This run uses the IHP SG13G2 PDK with a modified .lib file. The gates' delay, capacitance and power values were changed, so the results differ from those of the original IHP SG13G2. The other PDK files (.lef, .gds, wire RC) are unchanged.

### config.mk
export PLATFORM = ihp-sg13g2
export DESIGN_NAME = fetch_stage
export DESIGN_NICKNAME = d
export VERILOG_FILES = /design/src/rtl/fetch_stage.sv
export SDC_FILE = /design/constraint.sdc
export NUM_CORES = 1
export LEC_CHECK = 0
export BUFFER_PORTS_ARGS = -buffer_cell sg13g2_buf_2
export CAP_MARGIN = 20
export CORE_MARGIN = 30
export CORE_UTILIZATION = 29
export CTS_CLUSTER_DIAMETER = 80
export CTS_CLUSTER_SIZE = 6
export DETAILED_ROUTE_END_ITERATION = 16
export GPL_ROUTABILITY_DRIVEN = 0
export LIB_FILES = /design/modified/sg13g2_stdcell_typ_1p20V_25C.lib
export PLACE_DENSITY = 0.52
export SYNTH_ARGS = -nofsm -noshare
export SYNTH_HDL_FRONTEND = slang
export SYNTH_SLANG_ARGS = --single-unit
### constraint.sdc
create_clock -name clk -period 1.7 [get_ports clk]
set_input_delay 0.17 -clock clk [delete_from_list [all_inputs] [get_ports clk]]
set_output_delay 0.17 -clock clk [all_outputs]
set_load 0.005 [all_outputs]
### src/rtl/fetch_stage.sv
// Instruction fetch stage: reads one word per PC value, holds it for the decode
// stage, and tells the upstream PC to advance or jump when the word is accepted.
module fetch_stage #(
  parameter int ADDR_W  = 12,
  parameter int WORD_W  = 15,
  parameter int TIMEOUT = 15
) (
  input  logic              clk,
  input  logic              rst_n,
  input  logic [ADDR_W-1:0] pc_addr,
  output logic              pc_enable,
  output logic              jump_select,
  output logic [ADDR_W-1:0] jump_addr,
  output logic              mem_req,
  output logic [ADDR_W-1:0] mem_addr,
  input  logic              mem_ack,
  input  logic [WORD_W-1:0] mem_rdata,
  output logic              instr_valid,
  input  logic              instr_ready,
  output logic [2:0]        instr_opcode,
  output logic [ADDR_W-1:0] instr_operand,
  output logic              fetch_err,
  output logic [15:0]       retired
);

  localparam logic [1:0] S_IDLE  = 2'd0;
  localparam logic [1:0] S_FETCH = 2'd1;
  localparam logic [1:0] S_HOLD  = 2'd2;
  localparam logic [1:0] S_ERROR = 2'd3;

  localparam logic [3:0] WAIT_LAST = 4'(TIMEOUT - 1);
  localparam logic [2:0] OP_TC     = 3'b000;

  logic [1:0]        state_q, state_d;
  logic [3:0]        wait_q, wait_d;
  logic [2:0]        opcode_q, opcode_d;
  logic [ADDR_W-1:0] operand_q, operand_d;
  logic [15:0]       retired_q, retired_d;
  logic              transfer;

  // Handshake: a word moves to decode in exactly the cycles where instr_valid and
  // instr_ready are both high; instr_valid never drops before that, and
  // instr_ready on its own has no effect.
  assign transfer = (state_q == S_HOLD) && instr_ready;

  always_comb begin
    state_d   = state_q;
    wait_d    = wait_q;
    opcode_d  = opcode_q;
    operand_d = operand_q;
    retired_d = retired_q;
    case (state_q)
      S_IDLE: begin
        state_d = S_FETCH;
        wait_d  = 4'd0;
      end
      S_FETCH: begin
        if (mem_ack) begin
          opcode_d  = mem_rdata[14:12];
          operand_d = mem_rdata[11:0];
          state_d   = S_HOLD;
        end else if (wait_q == WAIT_LAST) begin
          state_d = S_ERROR;
        end else begin
          wait_d = wait_q + 4'd1;
        end
      end
      S_HOLD: begin
        if (transfer) begin
          state_d   = S_FETCH;
          wait_d    = 4'd0;
          retired_d = retired_q + 16'd1;
        end
      end
      S_ERROR: state_d = S_ERROR;
      default: state_d = S_IDLE;
    endcase
  end

  always_ff @(posedge clk or negedge rst_n) begin
    if (!rst_n) begin
      state_q   <= S_IDLE;
      wait_q    <= 4'd0;
      opcode_q  <= 3'd0;
      operand_q <= '0;
      retired_q <= 16'd0;
    end else begin
      state_q   <= state_d;
      wait_q    <= wait_d;
      opcode_q  <= opcode_d;
      operand_q <= operand_d;
      retired_q <= retired_d;
    end
  end

  // PC is held during FETCH, so the address can pass straight through.
  assign mem_req       = (state_q == S_FETCH);
  assign mem_addr      = mem_req ? pc_addr : '0;
  assign instr_valid   = (state_q == S_HOLD);
  assign instr_opcode  = opcode_q;
  assign instr_operand = operand_q;
  assign pc_enable     = transfer;
  assign jump_select   = transfer && (opcode_q == OP_TC);
  assign jump_addr     = jump_select ? operand_q : '0;
  assign fetch_err     = (state_q == S_ERROR);
  assign retired       = retired_q;

endmodule

### ihp-sg13g2_excerpts/config.mk
# Some lines of ihp-sg13g2/config.mk
# The design's config.mk overrides what is set with ?=.
export DONT_USE_CELLS += \
sg13g2_lgcp_1 \
sg13g2_sighold \
sg13g2_slgcp_1 \
sg13g2_dfrbp_2
export MIN_ROUTING_LAYER    ?= Metal2
export MAX_ROUTING_LAYER    ?= Metal5
### ihp-sg13g2_excerpts/tech.lef
# Some lines of ihp-sg13g2/lef/sg13g2_tech.lef
LAYER Metal2
  TYPE ROUTING ;
  DIRECTION VERTICAL ;
  PITCH 0.48 ;
  WIDTH 0.20 ;
END Metal2
LAYER Metal3
  TYPE ROUTING ;
  DIRECTION HORIZONTAL ;
  PITCH 0.42 ;
  WIDTH 0.20 ;
END Metal3
LAYER Metal4
  TYPE ROUTING ;
  DIRECTION VERTICAL ;
  PITCH 0.48 ;
  WIDTH 0.20 ;
END Metal4
LAYER Metal5
  TYPE ROUTING ;
  DIRECTION HORIZONTAL ;
  PITCH 0.42 ;
  WIDTH 0.20 ;
END Metal5
# Some lines of ihp-sg13g2/lef/sg13g2_stdcell.lef
SITE CoreSite
  CLASS CORE ;
  SIZE 0.48 BY 3.78 ;
END CoreSite
### ihp-sg13g2_excerpts/setRC.tcl
# Some lines of ihp-sg13g2/setRC.tcl
# Resistance in kohm and capacitance in pF, per um of wire. Final timing uses extracted values instead.
set_layer_rc -layer Metal2 -resistance 2.53519E-03 -capacitance 1.69121E-04
set_layer_rc -layer Metal3 -resistance 1.54329E-03 -capacitance 1.82832E-04
set_layer_rc -layer Metal4 -resistance 6.31424E-04 -capacitance 1.66454E-04
set_layer_rc -layer Metal5 -resistance 6.84051E-04 -capacitance 8.57431E-05
set_wire_rc -signal -resistance 2.07259E-03 -capacitance 1.73072E-04
set_wire_rc -clock -resistance 2.48603E-03 -capacitance 1.44812E-04
### ihp-sg13g2_excerpts/modified/cells.lib
/* modified .lib: these are not the original PDK's values */
/* Excerpt of the modified library that the flow read. Cells: for some kinds of gate, the type with
   the most total area after synthesis (run 1). Some cells of the worst setup path after layout (run
   1) are included. Some of that path's arcs have their delay table, with only the index points near
   the path's slews and loads. The other tables are samples, cut to their first index points.
   Everything else is left out. */
/* /design/modified/sg13g2_stdcell_typ_1p20V_25C.lib (modified) */
library (sg13g2_stdcell_typ_1p20V_25C) {
  delay_model : table_lookup;
  capacitive_load_unit (1,pf);
  leakage_power_unit : "1pW";
  time_unit : "1ns";
  voltage_unit : "1V";
  input_threshold_pct_fall : 50;
  input_threshold_pct_rise : 50;
  nom_voltage : 1.2;
  output_threshold_pct_fall : 50;
  output_threshold_pct_rise : 50;
  slew_lower_threshold_pct_fall : 20;
  slew_lower_threshold_pct_rise : 20;
  slew_upper_threshold_pct_fall : 80;
  slew_upper_threshold_pct_rise : 80;
  power_lut_template (POWER_7x7ds1) {
    variable_1 : input_transition_time;
    variable_2 : total_output_net_capacitance;
  }
  lu_table_template (TIMING_DELAY_7x7ds1) {
    variable_1 : input_net_transition;
    variable_2 : total_output_net_capacitance;
  }
  power_lut_template (passive_POWER_7x1ds1) {
    variable_1 : input_transition_time;
  }
  cell (sg13g2_a21oi_1) {
    area : 9.072;
    cell_leakage_power : 73.2653;
    pin (Y) {
      direction : "output";
      function : "!((A1*A2)+B1)";
      timing () {
        related_pin : "A1";
        timing_sense : negative_unate;
        timing_type : combinational;
        cell_rise (TIMING_DELAY_7x7ds1) {
          index_1 ("0.0186, 0.0966");
          index_2 ("0.001, 0.0234");
          values ( \
            "0.0342444, 0.130453", \
            "0.0530329, 0.154148" \
          );
        }
      }
    }
    pin (A1) {
      direction : "input";
      capacitance : 0.00274267;
    }
    pin (A2) {
      direction : "input";
      capacitance : 0.00277504;
    }
    pin (B1) {
      direction : "input";
      capacitance : 0.00261924;
    }
  }
  cell (sg13g2_and2_1) {
    area : 9.072;
    cell_leakage_power : 71.5572;
    pin (X) {
      direction : "output";
      function : "(A*B)";
      timing () {
        related_pin : "B";
        timing_sense : positive_unate;
        timing_type : combinational;
        cell_rise (TIMING_DELAY_7x7ds1) {
          index_1 ("0.0186, 0.0966, 0.174");
          index_2 ("0.001, 0.0234, 0.039");
          values ( \
            "0.0921237, 0.181619, 0.238286", \
            "0.132317, 0.222838, 0.279578", \
            "0.159718, 0.251797, 0.308611" \
          );
        }
      }
      internal_power () {
        related_pin : "B";
        rise_power (POWER_7x7ds1) {
          index_1 ("0.0186, 0.0966");
          index_2 ("0.001, 0.0234, 0.039");
          values ( \
            "0.00572132, 0.006016, 0.00601772", \
            "0.00554082, 0.0058046, 0.00587514" \
          );
        }
      }
    }
    pin (A) {
      direction : "input";
      capacitance : 0.00226288;
    }
    pin (B) {
      direction : "input";
      capacitance : 0.00225715;
    }
  }
  cell (sg13g2_buf_1) {
    area : 7.2576;
    cell_leakage_power : 56.2617;
    pin (X) {
      direction : "output";
      function : "A";
    }
    pin (A) {
      direction : "input";
      capacitance : 0.00294241;
    }
  }
  cell (sg13g2_buf_2) {
    area : 9.072;
    pin (X) {
      direction : "output";
      function : "A";
      timing () {
        related_pin : "A";
        timing_sense : positive_unate;
        timing_type : combinational;
        cell_rise (TIMING_DELAY_7x7ds1) {
          index_1 ("0.0186, 0.0966, 0.174, 0.3294, 0.6408");
          index_2 ("0.001, 0.0468");
          values ( \
            "0.0403692, 0.0908654", \
            "0.067326, 0.118601", \
            "0.0847678, 0.137109", \
            "0.11001, 0.165396", \
            "0.144675, 0.207179" \
          );
        }
      }
    }
    pin (A) {
      direction : "input";
      capacitance : 0.00340504;
    }
  }
  cell (sg13g2_dfrbpq_1) {
    area : 48.9888;
    cell_leakage_power : 347.151;
    pin (Q) {
      direction : "output";
      function : "IQ";
      timing () {
        related_pin : "CLK";
        timing_sense : non_unate;
        timing_type : rising_edge;
        cell_rise (TIMING_DELAY_7x7ds1) {
          index_1 ("0.0186, 0.0966");
          index_2 ("0.001, 0.0234");
          values ( \
            "0.146933, 0.208263", \
            "0.18225, 0.24412" \
          );
        }
      }
    }
    pin (CLK) {
      direction : "input";
      capacitance : 0.0034344;
      internal_power () {
        rise_power (passive_POWER_7x1ds1) {
          index_1 ("0.0186, 0.0966, 0.174");
          values ( \
            "0.00872697, 0.0084218, 0.00844265" \
          );
        }
      }
    }
    pin (D) {
      direction : "input";
      capacitance : 0.00176033;
    }
    pin (RESET_B) {
      direction : "input";
      capacitance : 0.00630746;
    }
    ff (IQ,IQN) {
      clear : "RESET_B'";
      clocked_on : "CLK";
      next_state : "D";
    }
  }
  cell (sg13g2_inv_1) {
    area : 5.4432;
    cell_leakage_power : 57.9629;
    pin (Y) {
      direction : "output";
      function : "!(A)";
      timing () {
        related_pin : "A";
        timing_sense : negative_unate;
        timing_type : combinational;
        cell_rise (TIMING_DELAY_7x7ds1) {
          index_1 ("0.0186, 0.0966");
          index_2 ("0.001, 0.0234, 0.039");
          values ( \
            "0.0160405, 0.0662196, 0.0999469", \
            "0.0310701, 0.0993556, 0.134427" \
          );
        }
      }
    }
    pin (A) {
      direction : "input";
      capacitance : 0.00260938;
    }
  }
  cell (sg13g2_mux2_1) {
    area : 18.144;
    cell_leakage_power : 135.486;
    pin (X) {
      direction : "output";
      function : "(!S*A0)+(S*A1)";
      timing () {
        related_pin : "A0";
        timing_sense : positive_unate;
        timing_type : combinational;
        cell_rise (TIMING_DELAY_7x7ds1) {
          index_1 ("0.0186, 0.0966, 0.174");
          index_2 ("0.001, 0.0234");
          values ( \
            "0.080873, 0.153164", \
            "0.117227, 0.189858", \
            "0.141965, 0.215511" \
          );
        }
      }
      internal_power () {
        related_pin : "S";
        rise_power (POWER_7x7ds1) {
          index_1 ("0.0186, 0.0966, 0.174");
          index_2 ("0.001, 0.0234");
          values ( \
            "0.00962138, 0.0100248", \
            "0.00952456, 0.00990753", \
            "0.00949148, 0.00979941" \
          );
        }
      }
    }
    pin (A0) {
      direction : "input";
      capacitance : 0.00308641;
    }
    pin (A1) {
      direction : "input";
      capacitance : 0.00320192;
    }
    pin (S) {
      direction : "input";
      capacitance : 0.00560584;
    }
  }
  cell (sg13g2_nand3_1) {
    area : 9.072;
    cell_leakage_power : 43.5924;
    pin (Y) {
      direction : "output";
      function : "!(A*B*C)";
    }
    pin (A) {
      direction : "input";
      capacitance : 0.0025054;
    }
    pin (B) {
      direction : "input";
      capacitance : 0.00261826;
    }
    pin (C) {
      direction : "input";
      capacitance : 0.00259188;
    }
  }
  cell (sg13g2_nand3b_1) {
    area : 12.7008;
    pin (Y) {
      direction : "output";
      function : "!(!A_N*B*C)";
      timing () {
        related_pin : "B";
        timing_sense : negative_unate;
        timing_type : combinational;
        cell_fall (TIMING_DELAY_7x7ds1) {
          index_1 ("0.0186, 0.0966");
          index_2 ("0.001, 0.0234, 0.039");
          values ( \
            "0.0579184, 0.198193, 0.294317", \
            "0.0834587, 0.232717, 0.329319" \
          );
        }
      }
    }
    pin (A_N) {
      direction : "input";
      capacitance : 0.00193363;
    }
    pin (B) {
      direction : "input";
      capacitance : 0.00258659;
    }
    pin (C) {
      direction : "input";
      capacitance : 0.00260116;
    }
  }
  cell (sg13g2_nor2b_1) {
    area : 9.072;
    cell_leakage_power : 66.4316;
    pin (Y) {
      direction : "output";
      function : "!(A+!B_N)";
    }
    pin (A) {
      direction : "input";
      capacitance : 0.00377129;
    }
    pin (B_N) {
      direction : "input";
      capacitance : 0.00292305;
    }
  }
  cell (sg13g2_nor4_1) {
    area : 10.8864;
    pin (Y) {
      direction : "output";
      function : "!(A+B+C+D)";
      timing () {
        related_pin : "D";
        timing_sense : negative_unate;
        timing_type : combinational;
        cell_rise (TIMING_DELAY_7x7ds1) {
          index_1 ("0.174, 0.3294");
          index_2 ("0.0234, 0.039");
          values ( \
            "0.287081, 0.421481", \
            "0.329182, 0.464433" \
          );
        }
      }
    }
    pin (A) {
      direction : "input";
      capacitance : 0.00385291;
    }
    pin (B) {
      direction : "input";
      capacitance : 0.00387387;
    }
    pin (C) {
      direction : "input";
      capacitance : 0.00383431;
    }
    pin (D) {
      direction : "input";
      capacitance : 0.00365404;
    }
  }
  cell (sg13g2_o21ai_1) {
    area : 9.072;
    cell_leakage_power : 97.5128;
    pin (Y) {
      direction : "output";
      function : "!((A1+A2)*B1)";
      timing () {
        related_pin : "A1";
        timing_sense : negative_unate;
        timing_type : combinational;
        cell_rise (TIMING_DELAY_7x7ds1) {
          index_1 ("0.0186, 0.0966, 0.174");
          index_2 ("0.001, 0.0234");
          values ( \
            "0.0487943, 0.163248", \
            "0.0696043, 0.186903", \
            "0.0831353, 0.207148" \
          );
        }
      }
    }
    pin (A1) {
      direction : "input";
      capacitance : 0.00384357;
    }
    pin (A2) {
      direction : "input";
      capacitance : 0.00380828;
    }
    pin (B1) {
      direction : "input";
      capacitance : 0.00365898;
    }
  }
  cell (sg13g2_xnor2_1) {
    area : 14.5152;
    cell_leakage_power : 149.971;
    pin (Y) {
      direction : "output";
      function : "!(A^B)";
      timing () {
        related_pin : "A";
        timing_sense : non_unate;
        timing_type : combinational;
        cell_rise (TIMING_DELAY_7x7ds1) {
          index_1 ("0.0186, 0.0966, 0.174");
          index_2 ("0.001, 0.0234");
          values ( \
            "0.0685391, 0.234883", \
            "0.103242, 0.275415", \
            "0.124799, 0.310422" \
          );
        }
      }
    }
    pin (A) {
      direction : "input";
      capacitance : 0.00579044;
    }
    pin (B) {
      direction : "input";
      capacitance : 0.00524096;
    }
  }
}
# results with the modified .lib
# The excerpt's cells in the synthesized netlist (run 1)
# cell_type n area_um2
set synth_cell_usage {}
lappend synth_cell_usage {dfrbpq_1 37 1812.6}
lappend synth_cell_usage {mux2_1 15 272.2}
lappend synth_cell_usage {and2_1 25 226.8}
lappend synth_cell_usage {xnor2_1 12 174.2}
lappend synth_cell_usage {nand3_1 10 90.7}
lappend synth_cell_usage {o21ai_1 7 63.5}
lappend synth_cell_usage {nand3b_1 4 50.8}
lappend synth_cell_usage {buf_1 5 36.3}
lappend synth_cell_usage {nor2b_1 4 36.3}
lappend synth_cell_usage {inv_1 5 27.2}
lappend synth_cell_usage {a21oi_1 2 18.1}
lappend synth_cell_usage {buf_2 2 18.1}
lappend synth_cell_usage {nor4_1 1 10.9}
lappend synth_cell_usage {{other types (9)} 24 257.6}
lappend synth_cell_usage {total 153 3095.3}

# Slew, load and delay along the final worst setup path (run 1)
# With extracted wires. A load is pins plus wire; the timer also models wire resistance, so a delay can differ from the table's value at that load.
dict set report layout_path_start {
  path_kind {flip-flop to output port}
  launch_clock_arrival_ns 0.1639
}
# cell_type arc edge_in_out wire_delay_in_ns input_slew_ns load_cap_pF cell_delay_ns
set layout_arcs {}
lappend layout_arcs {dfrbpq_1 {CLK to Q} {rise to rise} 0.0000 0.0314 0.0228 0.2123}
lappend layout_arcs {nand3b_1 {B to Y} {rise to fall} 0.0001 0.0930 0.0281 0.2600}
lappend layout_arcs {nor4_1 {D to Y} {fall to rise} 0.0003 0.2572 0.0277 0.3465}
lappend layout_arcs {buf_2 {A to X} {rise to rise} 0.0005 0.3720 0.0283 0.1480}
lappend layout_arcs {and2_1 {B to X} {rise to rise} 0.0006 0.0547 0.0046 0.1250}
lappend layout_arcs {buf_2 {A to X} {rise to rise} 0.0000 0.0431 0.0113 0.0601}
dict set report layout_capture {
  arrival_ns 1.3177
  t_required_ns 1.5300
  path_slack_ns 0.2123
}

# results with the modified .lib
==> impl_metrics.toml, run 1 <==
[power]
p_comb_share_pct = 25.7
p_leak_uw = 0.332
switchingPower_uw = 669
p_seq_share_pct = 58.3
pwr-share-clk_pct = 16.0
p_total_uw = 2360
p_int_uw = 1690
cellPowerDensity_nw_per_um2 = 576
ir_worst_vdd_mv = 4.24
p_sw_share_pct = 28.3

[floorplan]
io-pin-count = 91
num_rows = 27
tap_cells = 0
die_area_um2 = 26700
fp.dieW_um = 163
core_um2 = 10500
initial_utilization_pct = 29.5
fp.dieH_um = 163

[grt]
grt_max_degree = 9
grt_pass1_vias = 1450
antenna_found_initial = 0
track_usage_pct = 4.09
grt_pass1_wl_um = 11400
overflow = 0

[finish]
fin_nets = 290
drive_gt1_share_pct = 40.0
fin_area_um2 = 4110
layout_common_cells = "buf_2, dfrbpq_1, and2_1"
area_growth_pct = 32.6
layout_commonest_cell = "buf_2"
antenna_cells = 0
fillers = 668

[sta]
finalHoldViolCount = 0
period_needed_ns = 1.49
finalCritPeriodShare_pct = 87.5
tns_ns = 0
clock_skew_ns = 0.00270
slew_violations = 0
drv_fanout = 0
setup_viol = 0
slew_headroom_pct = 85.2
fmax_mhz = 672
tightestPinTransition_ns = 0.372
rsz0062_at_grt = "false"

[yosys]
syn_area_per_cell_um2 = 20.2
syn_nets = 184
ys_warn_count = 1
ys_types = 22
synth_area_um2 = 3100
seq_area_frac_synth_pct = 58.6
ys_seq_elements = 37
synth_top_flop_cell = "dfrbpq_1"
syn_inst = 153

[critical_path]
critPathTopFamily = "simple AND/OR/NAND/NOR gates"
critPathCaptureType = "primary output"
required_ns = 1.53
path_max_fanout = 8
worst_ep_arrival_time_ns = 1.32
cp-start-kind = "register"
crit_slowest_cell = "nor4_1"
critical_path_class = "reg2out"
crit_buf_inv = 2
worstPathCellList = "nand3b_1 -> nor4_1 -> buf_2 -> and2_1 -> buf_2"
crit_top_cell = "buf_2"
slowest_delay_ns = 0.35

[placed_design]
hpwl_um = 6800
postPlaceCellArea_um2 = 3950
portBuffers = 90

[cts]
ctsResizeCount = 0
worstSkewPairLatency_ns = 0.16
cts.path.max_buffers = 2
cts-root-buf = "buf_4"
hold_buffers = 0
cts_htree_levels = 3
cts_buffers = 9
cts.sinks = 37
cts_tree = "done"
cts_setup_buffers = 0
clk_pin_slew_worst_paths_ns = 0.03

[routing]
dr.first_iter.drc_count = 41
wirelength_um = 7990
wl_per_cell_um = 30.7
wl_metal2_um = 4950
dr_wl_metal4_um = 18
antenna_left = 0
routed-via-count = 1352
vias_per_cell = 5.20
drcViolationCount = 0
metal3_length_um = 3030
firstDrtPassIters = 4

[min_path]
hp-class = "in2reg"

[run]
maxCapViolations = 0

[run_status]
run_status = "completed"
==> sequential cells by signal, indices dropped and copies added (netlist names) <==
name           flops
retired           16
instr_operand     12
wait_q             4
instr_opcode       3
state_q            2
==> through the flow <==
step                      instances  setup WS (ns)  hold WS, ns  utilization (%)
final                           260          0.212        0.136             39.2
after global routing            260         0.0265        0.123             39.2
after CTS                       260          0.171        0.129             39.2
after detailed placement        248          0.356        0.280             37.7
after global placement          248          0.396        0.279             37.7
after floorplan                 153          0.631        0.235                -
==> worst reg2reg max path, delay by kind of cell, from the launching register on <==
kind                   cells  stage delay [ns]
XOR/XNOR                   1             0.14
AND/OR/NAND/NOR            3             0.69
buffers and inverters      1             0.14
flip-flops                 1             0.21
==> area by class of cell <==
cell class	count	area (um2)	area share [%]
Inverter	5	27.2	0.663
Clock buffer	12	158	3.84
Timing Repair Buffer	102	907	22.1
Multi-Input combinational cell	104	1200	29.3
Sequential cell	37	1810	44.1
==> path summary, 6_finish.rpt <==
kind                            slack, ns   startpoint                to  depth (start not counted)
worst max-delay path                 0.21   state_q[1]      jump_addr[9]                          5
worst min-delay path                 0.14      mem_ack        state_q[0]                          2
worst max register to register       0.41   state_q[1]       retired[10]                          5
worst min register to register       0.29  retired[15]       retired[15]                          1
max in group asynchronous            1.05        rst_n  instr_operand[4]                          3
min in group asynchronous            0.21        rst_n  instr_operand[2]                          1
==> per-layer routing <==
layer | vias to the layer above | part of all wire [%] | track usage [%]
Metal3 | 4 | 38 | 5.92
Metal2 | 590 | 62 | 11.0
Metal5 | - | 0 | 0
Metal1 | 758 | - | -
Metal4 | 0 | 0.23 | 0
==> Yosys cell counts, types with 5 or more instances <==
master	instances	area share, %
o21ai_1	7	2.1
nand2_1	5	1.2
xnor2_1	12	5.6
and2_1	25	7.3
nand3_1	10	2.9
inv_1	5	0.88
dfrbpq_1	37	59
buf_1	5	1.2
mux2_1	15	8.8
==> power by group through the flow <==
stage	logic (uW)	clock network, uW	registers (uW)
finish	607	378	1380
CTS	628	393	1390
global route	676	425	1410
floorplan	300	0	1360
detailed placement	625	0	1390
global placement	625	0	1390
==> cell families (layout without fill, tap and decap cells) <==
| kind of cell | Yosys count | in the layout | share of synthesized area, % |
|---|---|---|---|
| mux | 15 | 15 | 8.79 |
| compound gates | 11 | 11 | 3.40 |
| xor+xnor | 16 | 16 | 7.50 |
| simple gates | 62 | 62 | 19.1 |
| buf+inv | 12 | 119 | 2.64 |
| flops | 37 | 37 | 58.6 |
Note: power is estimated with default switching activity, not from simulation.
==> inputs of run 2 (changes only) <==
--- a/config.mk
+++ b/config.mk
@@ -7,7 +7,6 @@
 export LEC_CHECK = 0
 export BUFFER_PORTS_ARGS = -buffer_cell sg13g2_buf_2
 export CAP_MARGIN = 20
-export CORE_MARGIN = 30
 export CORE_UTILIZATION = 29
 export CTS_CLUSTER_DIAMETER = 80
 export CTS_CLUSTER_SIZE = 6
==> constraint.sdc (replaced) <==
create_clock -name clk -period 1.43 [get_ports clk]
set_input_delay 0.143 -clock clk [delete_from_list [all_inputs] [get_ports clk]]
set_output_delay 0.143 -clock clk [all_outputs]
set_load 0.05 [all_outputs]
# results with the modified .lib
==> impl_metrics.toml, run 2 (synthesis results as in run 1) <==
[run_status]
run_status = "completed"

[sta]
slew_headroom_pct = 91.1
period_needed_ns = 1.25
rsz0062_at_grt = "false"
finalCritPeriodShare_pct = 87.5
drv_fanout = 0
tightestPinTransition_ns = 0.224
setup_viol = 0
finalHoldViolCount = 0
slew_violations = 0
tns_ns = 0
clock_skew_ns = 0.00306
fmax_mhz = 799

[floorplan]
initial_utilization_pct = 30.7
tap_cells = 0
die_area_um2 = 19100
fp.dieH_um = 138
num_rows = 26
core_um2 = 10100
io-pin-count = 91
fp.dieW_um = 138

[critical_path]
r2r_end = "retired[15]"
required_ns = 1.29
critPathCaptureType = "primary output"
crit_top_cell = "buf_2"
path_max_fanout = 7
rr_worst_depth = 6
rrSetupSlack_ns = 0.24
worstPathCellList = "nand3b_1 -> nor4_1 -> buf_2 -> buf_1 -> and2_1 -> buf_2"
worst_ep_arrival_time_ns = 1.11
crit_slowest_cell = "dfrbpq_1"
critical_path_class = "reg2out"
cp-start-kind = "register"
slowest_delay_ns = 0.21
r2r_start = "state_q[1]"

[min_path]
hp-class = "in2reg"
worstHoldPathCells = 3
min-delay-start = "instr_ready"
min_to = "state_q[0]"

[finish]
antenna_cells = 0
multi_input_area_um2 = 1200
drive_gt1_share_pct = 39.5
register_area_um2 = 1810
layout_commonest_cell = "buf_2"
fillers = 647
layout_common_cells = "buf_2, dfrbpq_1, and2_1"
fin_nets = 293
area_growth_pct = 33.4
largest_reg_flops = 16

[grt]
grt_pass1_wl_um = 10200
grt_max_degree = 9
antenna_found_initial = 0
overflow = 0
grt_pass1_vias = 1454
track_usage_pct = 4.95

[cts]
cts-root-buf = "buf_4"
cts.sinks = 37
cts.path.max_buffers = 2
cts_htree_levels = 3
cts_tree = "done"
clk_pin_slew_worst_paths_ns = 0.03
worstSkewPairLatency_ns = 0.16
cts_buffers = 9
hold_buffers = 0

[routing]
routed-via-count = 1390
wirelength_um = 6760
dr.first_iter.drc_count = 82
firstDrtPassIters = 4
wl_per_cell_um = 25.7
vias_per_cell = 5.29
antenna_left = 0
dr_wl_metal4_um = 99
metal3_length_um = 2690
drcViolationCount = 0
wl_metal2_um = 3970

[placed_design]
portBuffers = 90
hpwl_um = 5610

[power]
ir_worst_vdd_mv = 9.56
cellPowerDensity_nw_per_um2 = 824
p_total_uw = 3400
p_leak_uw = 0.310

[run]
maxCapViolations = 0
run 2: cell count changes in the layout (fill, tap and decap cells not counted), sizes merged:
cell | previous run | this run
buf | 114 | 117
run 2: power breakdown:
group | switching [uW] | total, uW | internal, uW
Combinational | 930 | 1320 | 386
Sequential | 179 | 1640 | 1460
Clock | 268 | 450 | 182
Total | 1380 | 3400 | 2030
run 2: area by class of cell:
class                      count  share of cell area, %
clock buffer                  12                   3.82
sequential                    37                   43.9
multi-input combinational    104                   29.1
inverter                       5                  0.659
timing repair buffer         105                   22.5
run 2: per-layer routing:
metal   vias up  share of wire (%)  track usage (%)
Metal5        -              0.059                0
Metal4        2                1.5                0
Metal3       19                 40             7.04
Metal2      603                 59             13.6
Metal1      766                  -                -
run 2: how the worst max path moves through the flow:
| stage | from | endpoint | slack [ns] | cells past startpoint |
|---|---|---|---|---|
| final | state_q[1] | jump_addr[10] | 0.18 | 6 |
| after global routing | state_q[1] | jump_addr[5] | 0.03 | 6 |
| after CTS | state_q[1] | jump_addr[6] | 0.1 | 6 |
| after detailed placement | retired[4] | retired[15] | 0.24 | 4 |
| after global placement | retired[5] | retired[15] | 0.27 | 4 |
| after floorplan | retired[5] | retired[15] | 0.16 | 5 |
run 2: what timing repair did:
item | in CTS | in global routing
setup buffers | 0 | 1
resized for setup | 0 | 1
setup endpoints to repair | 0 | 6
run 2: worst max-delay path: cells and delay by family (launching register included):
family	cells	cell delay, ns
flip-flops	1	0.21
buffers and inverters	3	0.32
AND/OR/NAND/NOR	3	0.43
run 2: per-stage QoR:
step | worst slack [ns] | cell area, um2 | util (%) | hold slack (ns) | cells
floorplan | 0.159 | 3100 | - | 0.208 | 153
global placement | 0.273 | 3960 | 39.2 | 0.276 | 250
detailed placement | 0.241 | 3960 | 39.2 | 0.278 | 250
CTS | 0.0976 | 4120 | 40.8 | 0.103 | 262
global route | 0.0326 | 4130 | 40.9 | 0.107 | 263
finish | 0.178 | 4130 | 40.9 | 0.113 | 263
==> inputs of run 3 (changes only) <==
--- a/config.mk
+++ b/config.mk
@@ -7,6 +7,7 @@
 export LEC_CHECK = 0
 export BUFFER_PORTS_ARGS = -buffer_cell sg13g2_buf_2
 export CAP_MARGIN = 20
+export CORE_ASPECT_RATIO = 1.2
 export CORE_UTILIZATION = 29
 export CTS_CLUSTER_DIAMETER = 80
 export CTS_CLUSTER_SIZE = 6
# results with the modified .lib
==> impl_metrics.toml, run 3 (synthesis results as in run 1) <==
[critical_path]
worstPathCellList = "nand3b_1 -> buf_2 -> nor4_1 -> buf_1 -> and2_1 -> buf_2"
critPathCaptureType = "primary output"
required_ns = 1.29
crit_slowest_cell = "dfrbpq_1"
slowest_delay_ns = 0.22
worst_ep_arrival_time_ns = 1.12
crit_top_cell = "buf_2"
critical_path_class = "reg2out"
rr_worst_depth = 4
path_max_fanout = 8
cp-start-kind = "register"

[routing]
wl_per_cell_um = 26.2
drcViolationCount = 0
firstDrtPassIters = 4
top_layer_used = "Metal4"
routed-via-count = 1395
wirelength_um = 6970
dr_wl_metal4_um = 15
dr.first_iter.drc_count = 60
vias_per_cell = 5.24
metal3_length_um = 3020
antenna_left = 0
wl_metal2_um = 3930

[sta]
period_needed_ns = 1.27
tns_ns = 0
clock_skew_ns = 0.00282
fmax_mhz = 789
finalCritPeriodShare_pct = 88.7
setup_viol = 0
slew_violations = 0
slew_headroom_pct = 91.0
fin_ws_ns = 0.162
drv_fanout = 0
finalHoldViolCount = 0
tightestPinTransition_ns = 0.225
rsz0062_at_grt = "false"

[power]
p_leak_uw = 0.317
cellPowerDensity_nw_per_um2 = 825
p_total_uw = 3430
ir_worst_vdd_mv = 13.6

[grt]
overflow = 0
antenna_found_initial = 0
grt_pass1_wl_um = 10600
track_usage_pct = 5.15
grt_pass1_vias = 1544
grt_max_degree = 9

[placed_design]
hpwl_um = 5610
portBuffers = 90
dp_cells = 251
dp_slack_ns = 0.220

[cts]
cts_tree = "done"
cts.path.max_buffers = 2
cts.sinks = 37
cts-root-buf = "buf_4"
cts_htree_levels = 3
worstSkewPairLatency_ns = 0.16
cts_setup_buffers = 0
cts_buffers = 9
clk_pin_slew_worst_paths_ns = 0.03
hold_buffers = 0
ctsResizeCount = 0

[finish]
drive_gt1_share_pct = 39.5
fin_nets = 296
layout_commonest_cell = "buf_2"
largest_reg_flops = 16
area_growth_pct = 34.3
layout.cells.non_filler = 266
layout_common_cells = "buf_2, dfrbpq_1, and2_1"
antenna_cells = 0

[floorplan]
tap_cells = 0
initial_utilization_pct = 30.2
num_rows = 29
fp.dieH_um = 148
fp.dieW_um = 129
die_area_um2 = 19200
io-pin-count = 91
core_um2 = 10300

[run_status]
run_status = "completed"

[min_path]
worstHoldPathCells = 2
hp-class = "in2reg"

[run]
maxCapViolations = 0
## run 3: changes by cell type in the layout (fill, tap and decap cells not counted)
cell	previous run	this run
buf_1	13	15
buf_4	9	10
## run 3: power by group
part	internal, uW	switching [uW]
Clock	182	264
Combinational	391	942
Sequential	1460	190
## run 3: critical path: cells and delay by family (launching register included)
family	cells	cell delay [ns]
buf+inv	3	0.33
flops	1	0.22
simple gates	3	0.41
## run 3: final cells by class
type | count | area, um2
timing repair buffer | 108 | 958
fill | 660 | 6100
inverter | 5 | 27.2
clock buffer | 12 | 158
sequential | 37 | 1810
multi-input combinational | 104 | 1200
## run 3: final timing paths
kind	from	to	slack (ns)
worst max-delay path	state_q[1]	jump_addr[8]	0.16
worst min-delay path	mem_ack	state_q[0]	0.11
worst max register to register	retired[5]	retired[15]	0.23
worst min register to register	retired[15]	retired[15]	0.29
max in group asynchronous	rst_n	instr_operand[11]	0.86
min in group asynchronous	rst_n	retired[2]	0.18
## run 3: per-stage QoR
| step | util (%) | hold WS [ns] | instance area [um2] |
|---|---|---|---|
| final | 40.5 | 0.110 | 4160 |
| after detailed placement | 38.7 | 0.278 | 3980 |
| after global routing | 40.5 | 0.108 | 4160 |
| after floorplan | - | 0.208 | 3100 |
| after CTS | 40.3 | 0.104 | 4130 |
| after global placement | 38.7 | 0.277 | 3980 |
## run 3: per-layer routing
| metal | global-route usage (%) | vias to the layer above |
|---|---|---|
| Metal5 | 0 | - |
| Metal4 | 0 | 0 |
| Metal3 | 8.14 | 6 |
| Metal2 | 12.9 | 616 |
| Metal1 | - | 773 |
